This run uses the IHP SG13G2 PDK with a modified .lib file. The gates' delay, capacitance and power values were changed, so the results differ from those of the original IHP SG13G2. The other PDK files (.lef, .gds, wire RC) are unchanged.

<file path="config.mk">
export PLATFORM = ihp-sg13g2
export DESIGN_NAME = load_register_flat
export DESIGN_NICKNAME = d
export VERILOG_FILES = /design/src/rtl/load_register_if.sv /design/src/rtl/load_register.sv /design/src/flat_wrapper.sv
export SDC_FILE = /design/constraint.sdc
export NUM_CORES = 1
export LEC_CHECK = 0
export BUFFER_PORTS_ARGS = -buffer_cell sg13g2_buf_2
export CORE_AREA = 24 24 87 90
export DETAILED_ROUTE_END_ITERATION = 10
export DIE_AREA = 0 0 111 114
export HOLD_SLACK_MARGIN = 0.12
export LIB_FILES = /design/modified/sg13g2_stdcell_typ_1p20V_25C.lib
export PLACE_DENSITY = 0.82
export SETUP_SLACK_MARGIN = 0.02
export SLEW_MARGIN = 20
export SYNTH_ARGS = -nofsm -noshare
export SYNTH_HDL_FRONTEND = slang
export SYNTH_SLANG_ARGS = --single-unit
</file>
<file path="constraint.sdc">
create_clock -name clk -period 1.15 [get_ports clk]
set_input_delay 0.23 -clock clk [delete_from_list [all_inputs] [get_ports clk]]
set_output_delay 0.23 -clock clk [all_outputs]
set_load 0.01 [all_outputs]
</file>
<file path="src/rtl/load_register_if.sv">
// Bus bundle for load_register: capture data, controls and the registered outputs.
// The parity signal exists only when LOAD_REGISTER_PARITY_EN is defined.
interface load_register_if #(
  parameter int unsigned WIDTH = 16
);
  logic [WIDTH-1:0] in;
  logic             load;
  logic             clr;
  logic [WIDTH-1:0] out;
  logic             changed;
`ifdef LOAD_REGISTER_PARITY_EN
  logic             parity;
`endif

  // The producer side drives data and controls, and observes the stored value.
  modport master (
    output in,
    output load,
    output clr,
    input  out,
    input  changed
`ifdef LOAD_REGISTER_PARITY_EN
    , input parity
`endif
  );

  // The register side.
  modport slave (
    input  in,
    input  load,
    input  clr,
    output out,
    output changed
`ifdef LOAD_REGISTER_PARITY_EN
    , output parity
`endif
  );
endinterface

</file>
<file path="src/rtl/load_register.sv">
// Parallel-load datapath register with synchronous clear and a one-cycle "changed" strobe.
// Optional registered even parity of the stored value, enabled by LOAD_REGISTER_PARITY_EN.
module load_register #(
  parameter int unsigned          WIDTH       = 16,
  parameter logic [WIDTH-1:0]     RESET_VALUE = '0
) (
  input  logic            clk,
  input  logic            rst_n,
  load_register_if.slave  bus
);

  logic [WIDTH-1:0] out_q, out_d;
  logic             changed_q, changed_d;
`ifdef LOAD_REGISTER_PARITY_EN
  logic             parity_q, parity_d;
`endif

  // Next-state: clr outranks load; with neither, the register holds, so an
  // undefined `in` cannot leak into the stored value unless load is high.
  always_comb begin
    // NOTE: every always_comb output gets a default first so no path leaves it unassigned (no latch).
    out_d = out_q;
    if (bus.clr) begin
      out_d = RESET_VALUE;
    end else if (bus.load) begin
      out_d = bus.in;
    end
    changed_d = (out_d != out_q);
`ifdef LOAD_REGISTER_PARITY_EN
    parity_d  = ^out_d;
`endif
  end

  // Reset is sampled on the clock edge and overrides clr/load on that edge.
  always_ff @(posedge clk) begin
    // NOTE: state flops use non-blocking assignments so all registers update together at the edge.
    if (!rst_n) begin
      out_q     <= RESET_VALUE;
      changed_q <= 1'b0;
`ifdef LOAD_REGISTER_PARITY_EN
      parity_q  <= ^RESET_VALUE;
`endif
    end else begin
      out_q     <= out_d;
      changed_q <= changed_d;
`ifdef LOAD_REGISTER_PARITY_EN
      parity_q  <= parity_d;
`endif
    end
  end

  assign bus.out     = out_q;
  assign bus.changed = changed_q;
`ifdef LOAD_REGISTER_PARITY_EN
  assign bus.parity  = parity_q;
`endif

endmodule

</file>
<file path="src/flat_wrapper.sv">
// flat-port wrapper written by rule: the top's interface ports become plain ports
module load_register_flat 
#(
  parameter int unsigned          WIDTH       = 16,
  parameter logic [WIDTH-1:0]     RESET_VALUE = '0
)
  (clk, rst_n, bus_in, bus_load, bus_clr, bus_out, bus_changed);
  load_register_if #(.WIDTH(WIDTH)) bus_i ();
  input  logic clk;
  input  logic rst_n;
  input wire logic [$bits(bus_i.in)-1:0] bus_in;
  input wire logic [$bits(bus_i.load)-1:0] bus_load;
  input wire logic [$bits(bus_i.clr)-1:0] bus_clr;
  output wire logic [$bits(bus_i.out)-1:0] bus_out;
  output wire logic [$bits(bus_i.changed)-1:0] bus_changed;
  assign bus_i.in = bus_in;
  assign bus_i.load = bus_load;
  assign bus_i.clr = bus_clr;
  assign bus_out = bus_i.out;
  assign bus_changed = bus_i.changed;
  load_register #(.WIDTH(WIDTH), .RESET_VALUE(RESET_VALUE)) u_core (.clk(clk), .rst_n(rst_n), .bus(bus_i));
endmodule
</file>
<file path="ihp-sg13g2_excerpts/config.mk">
# From ihp-sg13g2/config.mk (excerpt)
# A value set with ?= is a default, which the design's own settings replace.
export DONT_USE_CELLS += \
sg13g2_lgcp_1 \
sg13g2_sighold \
sg13g2_slgcp_1 \
sg13g2_dfrbp_2
export IO_PLACER_V ?= Metal2
export IO_PLACER_H ?= Metal3
export MIN_ROUTING_LAYER    ?= Metal2
export MAX_ROUTING_LAYER    ?= Metal5
</file>
<file path="ihp-sg13g2_excerpts/tech.lef">
# From ihp-sg13g2/lef/sg13g2_tech.lef (excerpt)
LAYER Metal2
  TYPE ROUTING ;
  DIRECTION VERTICAL ;
  PITCH 0.48 ;
  WIDTH 0.20 ;
END Metal2
LAYER Metal3
  TYPE ROUTING ;
  DIRECTION HORIZONTAL ;
  PITCH 0.42 ;
  WIDTH 0.20 ;
END Metal3
LAYER Metal4
  TYPE ROUTING ;
  DIRECTION VERTICAL ;
  PITCH 0.48 ;
  WIDTH 0.20 ;
END Metal4
LAYER Metal5
  TYPE ROUTING ;
  DIRECTION HORIZONTAL ;
  PITCH 0.42 ;
  WIDTH 0.20 ;
END Metal5
# From ihp-sg13g2/lef/sg13g2_stdcell.lef (excerpt)
SITE CoreSite
  CLASS CORE ;
  SIZE 0.48 BY 3.78 ;
END CoreSite
</file>
<file path="ihp-sg13g2_excerpts/setRC.tcl">
# From ihp-sg13g2/setRC.tcl (excerpt)
# Resistance in kohm and capacitance in pF, per um of wire. Final timing uses extracted values instead.
set_layer_rc -layer Metal2 -resistance 2.53519E-03 -capacitance 1.69121E-04
set_layer_rc -layer Metal3 -resistance 1.54329E-03 -capacitance 1.82832E-04
set_layer_rc -layer Metal4 -resistance 6.31424E-04 -capacitance 1.66454E-04
set_layer_rc -layer Metal5 -resistance 6.84051E-04 -capacitance 8.57431E-05
set_wire_rc -signal -resistance 2.07259E-03 -capacitance 1.73072E-04
set_wire_rc -clock -resistance 2.48603E-03 -capacitance 1.44812E-04
</file>
<file path="ihp-sg13g2_excerpts/modified/cells.lib">
/* modified .lib: these are not the original PDK's values */
/* An excerpt, not the whole library; the values are the modified ones that the flow read. Cells:
   for some kinds of gate, the type with the most total area after synthesis (run 1). Some cells of
   the worst setup path after synthesis (run 1) are included. Delay tables are given for some arcs
   of that path, cut to the rows and columns near its slews and loads. Further tables are examples,
   with their first few index points only. Other cells, attributes and tables are omitted. */
/* /design/modified/sg13g2_stdcell_typ_1p20V_25C.lib (modified) */
library (sg13g2_stdcell_typ_1p20V_25C) {
  delay_model : table_lookup;
  capacitive_load_unit (1,pf);
  leakage_power_unit : "1pW";
  time_unit : "1ns";
  voltage_unit : "1V";
  nom_voltage : 1.2;
  power_lut_template (POWER_7x7ds1) {
    variable_1 : input_transition_time;
    variable_2 : total_output_net_capacitance;
  }
  lu_table_template (TIMING_DELAY_7x7ds1) {
    variable_1 : input_net_transition;
    variable_2 : total_output_net_capacitance;
  }
  power_lut_template (passive_POWER_7x1ds1) {
    variable_1 : input_transition_time;
  }
  cell (sg13g2_a21oi_1) {
    area : 9.072;
    cell_leakage_power : 211.782;
    pin (Y) {
      direction : "output";
      function : "!((A1*A2)+B1)";
      max_capacitance : 0.3;
      timing () {
        related_pin : "A1";
        timing_sense : negative_unate;
        timing_type : combinational;
        cell_rise (TIMING_DELAY_7x7ds1) {
          index_1 ("0.0186, 0.0966");
          index_2 ("0.001, 0.0234, 0.039");
          values ( \
            "0.0478484, 0.182277, 0.274111", \
            "0.0741008, 0.215385, 0.307651" \
          );
        }
      }
      internal_power () {
        related_pin : "B1";
        rise_power (POWER_7x7ds1) {
          index_1 ("0.0186, 0.0966, 0.174");
          index_2 ("0.001, 0.0234");
          values ( \
            "0.00112444, 0.00134879", \
            "0.00109463, 0.00122401", \
            "0.00117185, 0.00118562" \
          );
        }
      }
    }
    pin (A1) {
      direction : "input";
      capacitance : 0.00403865;
      rise_capacitance : 0.00400113;
      fall_capacitance : 0.00407617;
    }
    pin (A2) {
      direction : "input";
      capacitance : 0.00408632;
      rise_capacitance : 0.0041484;
      fall_capacitance : 0.00402423;
    }
    pin (B1) {
      direction : "input";
      capacitance : 0.00385691;
      rise_capacitance : 0.00395139;
      fall_capacitance : 0.00376244;
    }
  }
  cell (sg13g2_and2_1) {
    area : 9.072;
    cell_leakage_power : 233.937;
    pin (X) {
      direction : "output";
      function : "(A*B)";
      max_capacitance : 0.3;
      timing () {
        related_pin : "A";
        timing_sense : positive_unate;
        timing_type : combinational;
        cell_rise (TIMING_DELAY_7x7ds1) {
          index_1 ("0.0186, 0.0966");
          index_2 ("0.001, 0.0234");
          values ( \
            "0.0908276, 0.185062", \
            "0.134927, 0.230496" \
          );
        }
      }
    }
    pin (A) {
      direction : "input";
      capacitance : 0.00279682;
      rise_capacitance : 0.00279881;
      fall_capacitance : 0.00279481;
    }
    pin (B) {
      direction : "input";
      capacitance : 0.00278973;
      rise_capacitance : 0.00284845;
      fall_capacitance : 0.00273101;
    }
  }
  cell (sg13g2_buf_1) {
    area : 7.2576;
    cell_leakage_power : 136.793;
    pin (X) {
      direction : "output";
      function : "A";
      max_capacitance : 0.3;
      timing () {
        related_pin : "A";
        timing_sense : positive_unate;
        timing_type : combinational;
        cell_rise (TIMING_DELAY_7x7ds1) {
          index_1 ("0.0186, 0.0966");
          index_2 ("0.001, 0.0234");
          values ( \
            "0.0492039, 0.114162", \
            "0.0821446, 0.147736" \
          );
        }
      }
    }
    pin (A) {
      direction : "input";
      capacitance : 0.00334982;
      rise_capacitance : 0.00339324;
      fall_capacitance : 0.00330639;
    }
  }
  cell (sg13g2_dfrbpq_1) {
    area : 48.9888;
    cell_leakage_power : 719.828;
    pin (Q) {
      direction : "output";
      function : "IQ";
      max_capacitance : 0.3;
      timing () {
        related_pin : "CLK";
        timing_sense : non_unate;
        timing_type : rising_edge;
        cell_fall (TIMING_DELAY_7x7ds1) {
          index_1 ("0.0186, 0.0966, 0.174");
          index_2 ("0.0234, 0.039, 0.0648");
          values ( \
            "0.190297, 0.221795, 0.273782", \
            "0.224636, 0.256259, 0.308218", \
            "0.247617, 0.279205, 0.331148" \
          );
        }
      }
    }
    pin (CLK) {
      direction : "input";
      capacitance : 0.00315744;
      rise_capacitance : 0.00338506;
      fall_capacitance : 0.00289187;
      internal_power () {
        rise_power (passive_POWER_7x1ds1) {
          index_1 ("0.0186, 0.0966, 0.174");
          values ( \
            "0.0100526, 0.00970106, 0.00972508" \
          );
        }
      }
    }
    pin (D) {
      direction : "input";
      capacitance : 0.00161837;
      rise_capacitance : 0.00160686;
      fall_capacitance : 0.00162988;
    }
    pin (RESET_B) {
      direction : "input";
      capacitance : 0.00579879;
      rise_capacitance : 0.00581011;
      fall_capacitance : 0.00578935;
    }
    ff (IQ,IQN) {
      clear : "RESET_B'";
      clocked_on : "CLK";
      next_state : "D";
    }
  }
  cell (sg13g2_nand2b_1) {
    area : 9.072;
    cell_leakage_power : 295.821;
    pin (Y) {
      direction : "output";
      function : "!(!A_N*B)";
      max_capacitance : 0.3;
    }
    pin (A_N) {
      direction : "input";
      capacitance : 0.00235429;
      rise_capacitance : 0.00238571;
      fall_capacitance : 0.00232287;
    }
    pin (B) {
      direction : "input";
      capacitance : 0.00317664;
      rise_capacitance : 0.0033009;
      fall_capacitance : 0.00305239;
    }
  }
  cell (sg13g2_nand4_1) {
    area : 10.8864;
    pin (Y) {
      direction : "output";
      function : "!(A*B*C*D)";
      max_capacitance : 0.3;
      timing () {
        related_pin : "C";
        timing_sense : negative_unate;
        timing_type : combinational;
        cell_fall (TIMING_DELAY_7x7ds1) {
          index_1 ("0.0966, 0.174");
          index_2 ("0.001, 0.0234");
          values ( \
            "0.126856, 0.347393", \
            "0.148543, 0.378936" \
          );
        }
      }
    }
    pin (A) {
      direction : "input";
      capacitance : 0.00301458;
      rise_capacitance : 0.00304759;
      fall_capacitance : 0.00298156;
    }
    pin (B) {
      direction : "input";
      capacitance : 0.00316086;
      rise_capacitance : 0.00326233;
      fall_capacitance : 0.00305937;
    }
    pin (C) {
      direction : "input";
      capacitance : 0.00318052;
      rise_capacitance : 0.00329534;
      fall_capacitance : 0.00306571;
    }
    pin (D) {
      direction : "input";
      capacitance : 0.00314931;
      rise_capacitance : 0.00327733;
      fall_capacitance : 0.00302129;
    }
  }
  cell (sg13g2_nor2_1) {
    area : 7.2576;
    pin (Y) {
      direction : "output";
      function : "!(A+B)";
      max_capacitance : 0.3;
      timing () {
        related_pin : "A";
        timing_sense : negative_unate;
        timing_type : combinational;
        cell_fall (TIMING_DELAY_7x7ds1) {
          index_1 ("0.0186, 0.0966, 0.174");
          index_2 ("0.001, 0.0234");
          values ( \
            "0.033194, 0.101191", \
            "0.0678964, 0.162686", \
            "0.087797, 0.209411" \
          );
        }
      }
    }
    pin (A) {
      direction : "input";
      capacitance : 0.00294946;
      rise_capacitance : 0.00292181;
      fall_capacitance : 0.0029771;
    }
    pin (B) {
      direction : "input";
      capacitance : 0.00283149;
      rise_capacitance : 0.00290299;
      fall_capacitance : 0.00275998;
    }
  }
  cell (sg13g2_nor2b_1) {
    area : 9.072;
    cell_leakage_power : 190.177;
    pin (Y) {
      direction : "output";
      function : "!(A+!B_N)";
      max_capacitance : 0.3;
      internal_power () {
        related_pin : "B_N";
        rise_power (POWER_7x7ds1) {
          index_1 ("0.0186, 0.0966, 0.174");
          index_2 ("0.001, 0.0234, 0.039");
          values ( \
            "0.00292511, 0.00303724, 0.00302924", \
            "0.00285832, 0.00300185, 0.00306465", \
            "0.00283596, 0.00296779, 0.00297237" \
          );
        }
      }
    }
    pin (A) {
      direction : "input";
      capacitance : 0.00283578;
      rise_capacitance : 0.00290746;
      fall_capacitance : 0.00276409;
    }
    pin (B_N) {
      direction : "input";
      capacitance : 0.00219795;
      rise_capacitance : 0.00222725;
      fall_capacitance : 0.00216867;
    }
  }
  cell (sg13g2_nor4_2) {
    area : 21.7728;
    pin (Y) {
      direction : "output";
      function : "!(A+B+C+D)";
      max_capacitance : 0.6;
      timing () {
        related_pin : "A";
        timing_sense : negative_unate;
        timing_type : combinational;
        cell_rise (TIMING_DELAY_7x7ds1) {
          index_1 ("0.0186, 0.0966, 0.174");
          index_2 ("0.001, 0.0468");
          values ( \
            "0.146789, 0.50967", \
            "0.180391, 0.543998", \
            "0.202374, 0.569783" \
          );
        }
      }
    }
    pin (A) {
      direction : "input";
      capacitance : 0.00558611;
      rise_capacitance : 0.00552158;
      fall_capacitance : 0.00565064;
    }
    pin (B) {
      direction : "input";
      capacitance : 0.00554565;
      rise_capacitance : 0.00552882;
      fall_capacitance : 0.00556246;
    }
    pin (C) {
      direction : "input";
      capacitance : 0.0055019;
      rise_capacitance : 0.00552915;
      fall_capacitance : 0.00547465;
    }
    pin (D) {
      direction : "input";
      capacitance : 0.00536795;
      rise_capacitance : 0.00554712;
      fall_capacitance : 0.00518878;
    }
  }
  cell (sg13g2_o21ai_1) {
    area : 9.072;
    cell_leakage_power : 281.141;
    pin (Y) {
      direction : "output";
      function : "!((A1+A2)*B1)";
      max_capacitance : 0.3;
      timing () {
        related_pin : "A1";
        timing_sense : negative_unate;
        timing_type : combinational;
        cell_rise (TIMING_DELAY_7x7ds1) {
          index_1 ("0.0186, 0.0966, 0.174");
          index_2 ("0.001, 0.0234, 0.039");
          values ( \
            "0.102936, 0.344386, 0.509715", \
            "0.146836, 0.394289, 0.560055", \
            "0.175381, 0.436998, 0.60337" \
          );
        }
      }
    }
    pin (A1) {
      direction : "input";
      capacitance : 0.00340527;
      rise_capacitance : 0.00349882;
      fall_capacitance : 0.00331171;
    }
    pin (A2) {
      direction : "input";
      capacitance : 0.00337401;
      rise_capacitance : 0.00356282;
      fall_capacitance : 0.0031852;
    }
    pin (B1) {
      direction : "input";
      capacitance : 0.00324173;
      rise_capacitance : 0.00333262;
      fall_capacitance : 0.00315084;
    }
  }
  cell (sg13g2_tiehi) {
    area : 7.2576;
    cell_leakage_power : 90.5831;
    pin (L_HI) {
      direction : "output";
      function : "1";
    }
  }
}
</file>
(results with the modified .lib)
; ---- Use of the excerpt's cells after synthesis (run 1)
[synth_cells_by_type]
columns = cell_type, count, area_um2
row1 = dfrbpq_1, 17, 832.8
row2 = nor2b_1, 32, 290.3
row3 = nor4_2, 8, 174.2
row4 = a21oi_1, 18, 163.3
row5 = nand2b_1, 17, 154.2
row6 = buf_1, 4, 29.0
row7 = nand4_1, 2, 21.8
row8 = and2_1, 1, 9.1
row9 = o21ai_1, 1, 9.1
row10 = nor2_1, 1, 7.3
row11 = tiehi, 1, 7.3
row12 = other types (2), 21, 170.6
row13 = total, 123, 1868.8

; ---- Cell delays on the worst setup path before layout (run 1)
; OpenSTA, ideal clock, no wires.
[synth_path_start]
path_type = register to register
launch_clk_at_ns = 0.0000
[synth_arcs]
columns = cell_type, pins, edges, input_transition_ns, load_cap_pF, cell_delay_ns, out_arrival_ns
row1 = dfrbpq_1, CLK->Q, rise->fall, 0.0000, 0.0236, 0.1826, 0.1826
row2 = nor2b_1, B_N->Y, fall->fall, 0.0723, 0.0056, 0.1231, 0.3057
row3 = nor4_2, A->Y, fall->rise, 0.0434, 0.0033, 0.1757, 0.4814
row4 = nand4_1, C->Y, rise->fall, 0.1220, 0.0056, 0.1804, 0.6618
row5 = nor4_2, A->Y, fall->rise, 0.1360, 0.0029, 0.2069, 0.8688
row6 = nor2_1, A->Y, rise->fall, 0.1226, 0.0016, 0.0775, 0.9463
[synth_capture]
arrival_time_ns = 0.9463
required_time_ns = 1.0338
slack_ns = 0.0876

(results with the modified .lib)
==> results_tabular.tex, run 1 <==
\begin{tabular}{lr}
\hline
Metric & Value \\
\hline
\multicolumn{2}{l}{\textbf{Outcome}} \\
Status & finished with violations \\
Violations in the final reports & negative setup slack \\
\multicolumn{2}{l}{\textbf{Worst setup path}} \\
Slowest cell on the critical path & nand4\_1 \\
Sort of element at the start of the critical path & register \\
Critical path's largest stage delay & 240 ps \\
Ordered list of cells on the worst path & nor2b\_1, nor4\_2, nand4\_1, nor4\_2, nor2\_1 \\
Most used cell, CP & nor4\_2 \\
Kind of capture point of the worst setup path & register \\
Buffers \& Inverters on Critical Path & 0 \\
Crit Path Class & reg2reg \\
Cell family with most CP delay & simple AND/OR/NAND/NOR gates \\
Worst R2R Path Depth & 5 \\
Worst EP required & around 1300 ps \\
Worst R2R End & u\_core.bus.changed \\
Flop2flop setup slack & -40 ps \\
Launch point of the worst reg-to-reg path & u\_core.bus.out[5] \\
Critical Path Fanout Max & 5 \\
Data arrival time at the worst-slack endpoint & 1290 ps \\
\multicolumn{2}{l}{\textbf{CTS}} \\
Clock tree from TritonCTS & built \\
Sink Count & 17 \\
Maximum clock path buffer count & 2 \\
Source-to-sink clock delay at the later pin of the worst-skew pair & 210 ps \\
CTS H-Tree Depth & 2 \\
Cts bufs inserted & 5 \\
Clock input transition at the sequential cells of the worst setup and hold paths & 60 ps \\
Clock root buffer & buf\_2 \\
\multicolumn{2}{l}{\textbf{Floorplanning}} \\
Floorplan die area & 12,700 µm² \\
Floorplan Core Area & 3800 µm² \\
Well Taps & 0 \\
Row cnt & 16 \\
Ports placed on the boundary & 37 \\
Die X-Extent & 111 µm \\
Starting Density & 49.1\% \\
Chip Height & about 110 µm \\
\multicolumn{2}{l}{\textbf{Route}} \\
Residual DRC & 0 \\
Pre-antenna DRT Iters & 4 \\
Wire length per cell after detailed routing & 23.4 µm \\
1st-iter DRT viols & 72 \\
Vias per inst & 5.29 \\
Via count & between 1,000 and 1,500 \\
Total routed wirelength & 4.49 mm \\
Final ANT Viol Nets & 0 \\
\multicolumn{2}{l}{\textbf{Power and ir drop}} \\
Sw Ratio & 21.6\% \\
Sequential share of power & 65.7\% \\
Internal power & 908 µW \\
Combinational power share & about an eighth \\
Pleak & 0.142 µW \\
Switching power summed over all nets & 251 µW \\
IR drop worst, VDD & 6560 µV \\
Power per cell area & 467 nW/µm² \\
Clock network fraction of design power & 22.1\% \\
\multicolumn{2}{l}{\textbf{Cells and area}} \\
Number of fillers in the final layout & 220 \\
Post-layout instance area & 2480 µm² \\
Leading cell type in the layout, fill and taps excluded & buf\_2 \\
Area added between synthesis and finish & 32.8\% \\
Number of nets in the final layout & 211 \\
Diodes inserted & 0 \\
Highest-count cells in the layout ignoring fill and taps & buf\_2, nor2b\_1, a21oi\_1, nand2b\_1, tiehi \\
Layout cell share with drive strength beyond 1 & 30.7\% \\
Final core utilization & 65.3\% \\
\multicolumn{2}{l}{\textbf{Synthesis}} \\
Number of synthesized register bits & 17 \\
Count of distinct cell types in the synthesized netlist & 13 \\
Average cell area after synthesis & 15.2 µm² \\
Area share of the leading cell type in the synthesized netlist & 44.6\% \\
Area of the mapped netlist & roughly 1900 µm² \\
Sequential share of the synthesized area & between 40\% and 50\% \\
Number of instances in the synthesized netlist & 123 \\
Warning count from the yosys run & 1 \\
Leading cell types by total area after synthesis & dfrbpq\_1, nor2b\_1, nor4\_2 \\
Library cell with the largest summed area after synthesis & dfrbpq\_1 \\
\multicolumn{2}{l}{\textbf{Hold path}} \\
Cell depth of the worst hold path & 3 \\
Startpoint of the most critical hold path & rst\_n \\
Endpoint with the worst hold slack & u\_core.bus.changed \\
Worst min path class & in2reg \\
\multicolumn{2}{l}{\textbf{Timing}} \\
Pins over their slew limit & 0 \\
Unrepaired setup endpoints after global routing & yes \\
Maximum clock rate & approximately 0.84 GHz \\
Max Clock Skew & 2.25 ps \\
Fraction of the cycle the final worst path needs & 103\% \\
Total setup violations reported at the end of the flow & 1 \\
Min cycle time layout & 1190 ps \\
Hold violation count in the final report & 0 \\
Final setup slack of the worst path & -39.4 ps \\
Slew @ Worst Pin & 219 ps \\
Max-fanout violation count & 0 \\
Worst slew slack as a fraction of its limit & $\sim$91\% \\
\multicolumn{2}{l}{\textbf{Flow run}} \\
Max-Cap Viols & 0 \\
\multicolumn{2}{l}{\textbf{Global route}} \\
Overall global routing resource usage & 5.23\% \\
Pin count of the biggest net entering global routing & 9 \\
Via count of the first global-routing pass & approximately 1,100 \\
Global route total overflow & 0 \\
Wire length of the first global-routing pass & just under 7 mm \\
Antenna violations before repair & 0 \\
\multicolumn{2}{l}{\textbf{Placement}} \\
IO Port Bufs & 36 \\
Worst Setup Slack post-DPL & -48.6 ps \\
Standard cell area after detailed placement & between 2000 and 2500 µm² \\
Final GP Congestion & 0.544 \\
Final HPWL DP & between 3 and 4 mm \\
\hline
\end{tabular}
==> cells in the mapped netlist <==
master / n
nand2_1: 16
nand4_1: 2
and2_1: 1
nor2b_1: 32
tiehi: 1
dfrbpq_1: 17
a21oi_1: 18
nand2b_1: 17
nor4_2: 8
nor4_1: 5
nor2_1: 1
buf_1: 4
o21ai_1: 1
==> cells by family after synthesis <==
group / share of synthesized area, %
other: 0.388
buffers and inverters: 1.55
flip-flops: 44.6
AND/OR/NAND/NOR: 44.3
AO/OA/AOI/OAI: 9.22
==> per-stage QoR <==
stage | std cells | hold WS, ps | setup TNS (ps) | total power, µW
floorplan | 139 | 333 | 0 | 840
global placement | 182 | 335 | -33.7 | 902
detailed placement | 182 | 345 | -48.6 | 906
CTS | 190 | 210 | 0 | 1160
global route | 192 | 193 | -92.8 | 1220
finish | 192 | 222 | -39.4 | 1160
==> repair_timing <==
action / CTS / global route
resized for setup: 4 / 6
setup buffers: 0 / 2
setup endpoints to repair: 1 / 1
pin swaps: 4 / 7
hold buffers: 0 / 0
==> sequential cells by signal, indices dropped and copies added (netlist names) <==
signal              flops
u_core.bus.out         16
u_core.bus.changed      1
==> worst max-delay path by stage <==
stage	from	to	slack, ps	depth (start not counted)
2_1_floorplan	u_core.bus.out[9]	u_core.bus.changed	90	5
3_3_place_gp	bus_in[13]	u_core.bus.changed	-30	6
3_5_place_dp	bus_in[13]	u_core.bus.changed	-50	6
4_1_cts	u_core.bus.out[3]	u_core.bus.changed	20	5
5_1_grt	u_core.bus.out[13]	u_core.bus.changed	-90	5
6_report	u_core.bus.out[5]	u_core.bus.changed	-40	5
==> final cells by class <==
class	instances	area (µm²)	area share (%)
multi-input combinational	101	1030	41.4
sequential	17	844	34.0
clock buffer	8	67.1	2.70
tie	17	123	4.97
timing repair buffer	49	421	17.0
==> power groups by stage <==
| stage | Sequential, µW | Combinational [µW] | Clock [µW] |
|---|---|---|---|
| detailed placement | 770 | 136 | 0 |
| global route | 761 | 159 | 298 |
| floorplan | 771 | 68.3 | 0 |
| global placement | 770 | 132 | 0 |
| finish | 761 | 142 | 256 |
| CTS | 759 | 139 | 264 |
==> metal layers <==
layer,vias to the layer above,global-route usage [%],wire [µm]
Metal4,0,0.116,126
Metal2,447,13.9,2440
Metal1,551,-,-
Metal5,-,0,0
Metal3,18,7.73,1930
==> worst min-delay path, delay by kind of cell <==
family | cells | cell delay (ps)
and+or+nand+nor | 1 | 50
buffers and inverters | 1 | 70
AOI/OAI and AO/OA | 1 | 60
(Power assumes the default switching activity.)
==> run 2: changes to the inputs <==
- CORE_AREA: 24 24 87 90 -> not set
- CORE_MARGIN: not set -> 24
- CORE_UTILIZATION: not set -> 40
- DIE_AREA: 0 0 111 114 -> not set
- PLACE_DENSITY: 0.82 -> 0.71
- clock period: 1.15 -> 1.2 ns (I/O delays scaled with it)
(results with the modified .lib)
==> run 2 against run 1 <==
Net effect:
- the flow now finishes without violations
- worst hold slack better by 18 ps
- wire length is 2.2% lower
- maximum frequency is 9.4% higher
- core utilization is 8.9 points lower
- power is 4.4% lower
- clock-buffer cell count stayed put
- first-iteration DRC count is 24% lower
- sequential power is 3.8% lower
- highest routed layer unchanged
- clock power is 5% lower
- combinational power is 7% lower
==> results_tabular.tex, run 2 (synthesis results as in run 1) <==
\begin{tabular}{lr}
\hline
Metric & Value \\
\hline
\multicolumn{2}{l}{\textbf{Timing}} \\
Slew @ Worst Pin & 225 ps (+6.19 ps) \\
Final Hold Slack & 239 ps (+17.9 ps) \\
Max Clock Skew & 3.59 ps (+1.34 ps) \\
Hold violation count in the final report & 0 (unchanged) \\
Worst slew slack as a fraction of its limit & 91.0\% (-0.25 points) \\
Min cycle time layout & 1090 ps (-102 ps) \\
Max-fanout violation count & 0 (unchanged) \\
Unrepaired setup endpoints after global routing & yes \\
Maximum clock rate & 0.920 GHz (+9.4\%) \\
Setup TNS Final & 0 ps (+39.4 ps) \\
Pins over their slew limit & 0 (unchanged) \\
Fraction of the cycle the final worst path needs & 90.6\% (-13 points) \\
Total setup violations reported at the end of the flow & 0 (-1) \\
\multicolumn{2}{l}{\textbf{Worst setup path}} \\
Sort of element at the start of the critical path & register \\
Worst EP required & 1290 ps (+40 ps) \\
Data arrival time at the worst-slack endpoint & 1180 ps (-110 ps) \\
Critical Path Fanout Max & 5 (unchanged) \\
Kind of capture point of the worst setup path & register \\
Crit Path Class & reg2reg \\
\multicolumn{2}{l}{\textbf{Route}} \\
Wire length per cell after detailed routing & 23.4 µm (-0.10\%) \\
Residual DRC & 0 (unchanged) \\
1st-iter DRT viols & 55 (-24\%) \\
Vias per inst & 5.18 (-2.2\%) \\
Metal3 wire len & 1.93 mm (about the same) \\
Total routed wirelength & 4.39 mm (-2.2\%) \\
Pre-antenna DRT Iters & 3 (-1) \\
Routed Metal2 length & 2.43 mm (-0.12\%) \\
Metal4 WL & 31 µm (-75\%) \\
Top routing layer in use & Metal4 \\
Final ANT Viol Nets & 0 (unchanged) \\
Via count & 973 (-4.2\%) \\
\multicolumn{2}{l}{\textbf{Floorplanning}} \\
Die X-Extent & 116 µm (+4.8\%) \\
Well Taps & 0 (unchanged) \\
Chip Height & 116 µm (+2.1\%) \\
Ports placed on the boundary & 37 (unchanged) \\
Floorplan Core Area & 4380 µm² (+15\%) \\
Floorplan die area & 13,500 µm² (+7.0\%) \\
Starting Density & 42.7\% (-6.5 points) \\
Row cnt & 17 (+1) \\
\multicolumn{2}{l}{\textbf{Cells and area}} \\
Leading cell type in the layout, fill and taps excluded & buf\_2 \\
Diodes inserted & 0 (unchanged) \\
Combined area of the multi-input logic cells & 1030 µm² (+0.18\%) \\
Number of nets in the final layout & 207 (-1.9\%) \\
Highest-count cells in the layout ignoring fill and taps & buf\_2, nor2b\_1, a21oi\_1, nand2b\_1, tiehi \\
Area added between synthesis and finish & 32.0\% \\
FF/Latch Area & 855 µm² (+1.3\%) \\
Layout cell share with drive strength beyond 1 & 35.1\% (+4.4 points) \\
Number of fillers in the final layout & 267 (+21\%) \\
Max reg flops & 16 (unchanged) \\
\multicolumn{2}{l}{\textbf{Placement}} \\
IO Port Bufs & 36 (unchanged) \\
Final GP Congestion & 0.523 (-3.8\%) \\
Final HPWL DP & 3.64 mm (+0.65\%) \\
\multicolumn{2}{l}{\textbf{Global route}} \\
Wire length of the first global-routing pass & 7.03 mm (+1.3\%) \\
Overall global routing resource usage & 4.71\% (-0.52 points) \\
Global route total overflow & 0 (unchanged) \\
Pin count of the biggest net entering global routing & 9 (unchanged) \\
Via count of the first global-routing pass & 1,046 (-1.0\%) \\
Antenna violations before repair & 0 (unchanged) \\
\multicolumn{2}{l}{\textbf{Hold path}} \\
Worst min path class & in2reg \\
\multicolumn{2}{l}{\textbf{CTS}} \\
Cts bufs inserted & 5 (unchanged) \\
Sink Count & 17 (unchanged) \\
Clock input transition at the sequential cells of the worst setup and hold paths & 60 ps (about the same) \\
Clock root buffer & buf\_2 \\
Source-to-sink clock delay at the later pin of the worst-skew pair & 200 ps (about the same) \\
Clock tree from TritonCTS & built \\
Maximum clock path buffer count & 2 (unchanged) \\
CTS H-Tree Depth & 2 (unchanged) \\
\multicolumn{2}{l}{\textbf{Outcome}} \\
Status & finished, final reports clean \\
\multicolumn{2}{l}{\textbf{Flow run}} \\
Max-Cap Viols & 0 (unchanged) \\
\multicolumn{2}{l}{\textbf{Power and ir drop}} \\
Pleak & 0.199 µW (+40\%) \\
Power per cell area & 449 nW/µm² (-3.9\%) \\
IR drop worst, VDD & 2260 µV (-65\%) \\
\hline
\end{tabular}
-- run 2: changes by cell type in the layout (fill, tap and decap cells not counted), sizes merged --
cell / before / now
buf: 57 / 53
-- run 2: layout make-up --
cell class | count | share of cell area, %
Multi-Input combinational cell | 101 | 41.7
Clock buffer | 8 | 2.72
Tie cell | 17 | 5.00
Sequential cell | 17 | 34.6
Timing Repair Buffer | 45 | 16.0
-- run 2: worst paths after layout --
| path | from | end | slack (ps) | cells past startpoint |
|---|---|---|---|---|
| setup reg to reg | u_core.bus.out[15] | u_core.bus.changed | 110 | 5 |
| hold / removal | bus_in[14] | u_core.bus.out[14] | 240 | 3 |
| setup / recovery | u_core.bus.out[15] | u_core.bus.changed | 110 | 5 |
| hold reg to reg | u_core.bus.out[6] | u_core.bus.out[6] | 340 | 2 |
-- run 2: what timing repair did --
| item | CTS | global route |
|---|---|---|
| setup buffers | 0 | 3 |
| endpoints found under the setup margin | 0 | 1 |
| gates resized for setup | 0 | 16 |
| hold buffers | 0 | 0 |
-- run 2: per-stage QoR --
step	worst slack (ps)	power, µW	instance area, µm²	std cells	util (%)
floorplan	138	805	1980	139	-
global placement	1.85	862	2330	177	53.1
detailed placement	2.94	866	2330	177	53.1
CTS	37.5	1110	2390	185	54.6
global route	10.5	1170	2470	188	56.3
finish	113	1110	2470	188	56.3
-- run 2: layer usage --
layer	global-route usage, %	vias to the layer above
Metal2	12.4	423
Metal3	7.07	9
Metal1	-	541
Metal4	0	0
Metal5	0	-
-- run 2: critical path, cell delays in order (launching register included) --
cell      delay, ps
dfrbpq_1        210
nor4_2          200
nand4_1         150
and2_1          170
o21ai_1         160
nor2_1           90
-- run 2: report_power, final --
part / total, µW / switching [µW] / internal [µW]
combinational: 132 / 75.7 / 55.9
clock: 243 / 146 / 97.3
sequential: 732 / 14.3 / 718
==> run 3: changes to the inputs <==
- CORE_AREA: not set -> 24 24 87 90
- CORE_MARGIN: 24 -> not set
- CORE_UTILIZATION: 40 -> not set
- DIE_AREA: not set -> 0 0 111 114
- PLACE_DENSITY: 0.71 -> 0.82
(results with the modified .lib)
==> run 3 against run 2 <==
Net effect:
- register-to-register slack hardly changed
- combinational power hardly changed
- non-clock buffer count unchanged
==> results_tabular.tex, run 3 (synthesis results as in run 1) <==
\begin{tabular}{lr}
\hline
Metric & Value \\
\hline
\multicolumn{2}{l}{\textbf{Outcome}} \\
Status & finished, final reports clean \\
\multicolumn{2}{l}{\textbf{Worst setup path}} \\
Worst R2R End & u\_core.bus.changed \\
Capturing element of the worst setup path & u\_core.bus.changed \\
Critical Path Fanout Max & 5 (unchanged) \\
Worst R2R Path Depth & 5 (unchanged) \\
Kind of capture point of the worst setup path & register \\
Data arrival time at the worst-slack endpoint & 1170 ps (about the same) \\
Sort of element at the start of the critical path & register \\
Crit Path Class & reg2reg \\
Worst EP required & 1300 ps (about the same) \\
Launch point of the worst reg-to-reg path & u\_core.bus.out[6] \\
Flop2flop setup slack & 120 ps (about the same) \\
Worst setup path startpoint & u\_core.bus.out[6] \\
\multicolumn{2}{l}{\textbf{Timing}} \\
Slew @ Worst Pin & 200 ps (-25.0 ps) \\
Setup TNS Final & 0 ps (unchanged) \\
Final Hold Slack & 239 ps (-0.825 ps) \\
Max Clock Skew & 1.69 ps (-1.90 ps) \\
Total setup violations reported at the end of the flow & 0 (unchanged) \\
Pins over their slew limit & 0 (unchanged) \\
Min cycle time layout & 1080 ps (-10.2 ps) \\
Max-fanout violation count & 0 (unchanged) \\
Fraction of the cycle the final worst path needs & 89.8\% (-0.85 points) \\
Worst slew slack as a fraction of its limit & 92.0\% (+1.0 points) \\
Maximum clock rate & 0.928 GHz (+0.95\%) \\
Hold violation count in the final report & 0 (unchanged) \\
Unrepaired setup endpoints after global routing & no \\
\multicolumn{2}{l}{\textbf{Placement}} \\
Final GP Congestion & 0.544 (+3.9\%) \\
IO Port Bufs & 36 (unchanged) \\
Final HPWL DP & 3.61 mm (-1.1\%) \\
Standard cell area after detailed placement & 2350 µm² (+0.94\%) \\
\multicolumn{2}{l}{\textbf{Route}} \\
Vias per inst & 5.28 (+2.1\%) \\
Residual DRC & 0 (unchanged) \\
Via count & 993 (+2.1\%) \\
1st-iter DRT viols & 68 (+24\%) \\
Pre-antenna DRT Iters & 4 (+1) \\
Wire length per cell after detailed routing & 22.9 µm (-2.0\%) \\
Final ANT Viol Nets & 0 (unchanged) \\
Total routed wirelength & 4.30 mm (-2.0\%) \\
\multicolumn{2}{l}{\textbf{CTS}} \\
CTS H-Tree Depth & 2 (unchanged) \\
Post-CTS setup buffer count & 0 (unchanged) \\
Clock input transition at the sequential cells of the worst setup and hold paths & 60 ps (about the same) \\
Source-to-sink clock delay at the later pin of the worst-skew pair & 200 ps (about the same) \\
Cts bufs inserted & 5 (unchanged) \\
Clock tree from TritonCTS & built \\
Clock root buffer & buf\_2 \\
Sink Count & 17 (unchanged) \\
Maximum clock path buffer count & 2 (unchanged) \\
Number of buffers inserted for hold repair after clock tree synthesis & 0 (unchanged) \\
Post-CTS sizing & 0 (unchanged) \\
\multicolumn{2}{l}{\textbf{Cells and area}} \\
Leading cell type in the layout, fill and taps excluded & buf\_2 \\
Post-layout instance area & 2450 µm² (-0.88\%) \\
Layout cell share with drive strength beyond 1 & 31.9\% (-3.2 points) \\
Max reg flops & 16 (unchanged) \\
FF/Latch Area & 849 µm² (-0.64\%) \\
Area added between synthesis and finish & 30.9\% \\
Number of nets in the final layout & 207 (unchanged) \\
Number of fillers in the final layout & 214 (-20\%) \\
Combined area of the multi-input logic cells & 1010 µm² (-1.4\%) \\
Highest-count cells in the layout ignoring fill and taps & buf\_2, nor2b\_1, a21oi\_1, nand2b\_1, tiehi \\
Diodes inserted & 0 (unchanged) \\
\multicolumn{2}{l}{\textbf{Power and ir drop}} \\
IR drop worst, VDD & 3670 µV (+62\%) \\
Power per cell area & 450 nW/µm² (+0.40\%) \\
Pleak & 0.147 µW (-26\%) \\
Overall power after layout & 1100 µW (-0.49\%) \\
\multicolumn{2}{l}{\textbf{Floorplanning}} \\
Row cnt & 16 (-1) \\
Well Taps & 0 (unchanged) \\
Chip Height & 114 µm (-2.0\%) \\
Die X-Extent & 111 µm (-4.6\%) \\
Starting Density & 49.1\% (+6.5 points) \\
Floorplan Core Area & 3800 µm² (-13\%) \\
Floorplan die area & 12,700 µm² (-6.5\%) \\
Ports placed on the boundary & 37 (unchanged) \\
\multicolumn{2}{l}{\textbf{Global route}} \\
Via count of the first global-routing pass & 1,065 (+1.8\%) \\
Global route total overflow & 0 (unchanged) \\
Overall global routing resource usage & 5.14\% (+0.44 points) \\
Antenna violations before repair & 0 (unchanged) \\
Pin count of the biggest net entering global routing & 9 (unchanged) \\
Wire length of the first global-routing pass & 6.92 mm (-1.5\%) \\
\multicolumn{2}{l}{\textbf{Hold path}} \\
Worst min path class & in2reg \\
\multicolumn{2}{l}{\textbf{Flow run}} \\
Max-Cap Viols & 0 (unchanged) \\
\hline
\end{tabular}
run 3: cell count changes in the layout (fill, tap and decap cells not counted):
cell,change
nor4_1,+1
nor2b_1,+1
buf_2,-1
dfrbpq_2,-3
buf_1,+1
dfrbpq_1,+3
nor2b_2,-1
nor4_2,-1
run 3: worst min path at each step:
stage,start,cells past startpoint,slack (ps),endpoint
6_report,bus_in[5],3,240,u_core.bus.out[5]
3_3_place_gp,u_core.bus.out[4],2,330,u_core.bus.out[4]
4_1_cts,rst_n,3,220,u_core.bus.changed
5_1_grt,rst_n,3,210,u_core.bus.changed
3_5_place_dp,u_core.bus.out[4],2,350,u_core.bus.out[4]
2_1_floorplan,u_core.bus.out[2],2,330,u_core.bus.out[2]
run 3: worst max-delay path: stages, from the launching register on:
cell and delay (ps):
dfrbpq_2 200, nor2b_1 120, nor4_2 220, nand4_1 210, nor4_2 150, nor2_1 70
run 3: report_power, final:
| part | internal, µW | switching, µW |
|---|---|---|
| Sequential | 717 | 14.7 |
| Combinational | 55.6 | 74.3 |
| Clock | 97.3 | 143 |
| Total | 870 | 232 |
run 3: stage by stage:
step | util (%) | setup slack [ps] | cells
after floorplan | - | 138 | 139
after global placement | 61.7 | 25.9 | 180
after detailed placement | 61.7 | 29.9 | 180
after CTS | 63.5 | 60.0 | 188
after global routing | 64.3 | 30.0 | 188
final | 64.3 | 123 | 188
run 3: area by class of cell:
class / count / share of cell area (%)
multi-input cells: 101 / 41.5
flip-flops and latches: 17 / 34.7
repair buffers: 45 / 16.0
tie cells: 17 / 5.04
clock buffers: 8 / 2.74
run 3: routing by layer:
| layer | up-vias | track usage (%) | routed length (µm) |
|---|---|---|---|
| Metal1 | 543 | - | - |
| Metal5 | - | 0 | 0 |
| Metal2 | 436 | 13.2 | 2290 |
| Metal3 | 14 | 8.04 | 1960 |
| Metal4 | 0 | 0 | 51 |
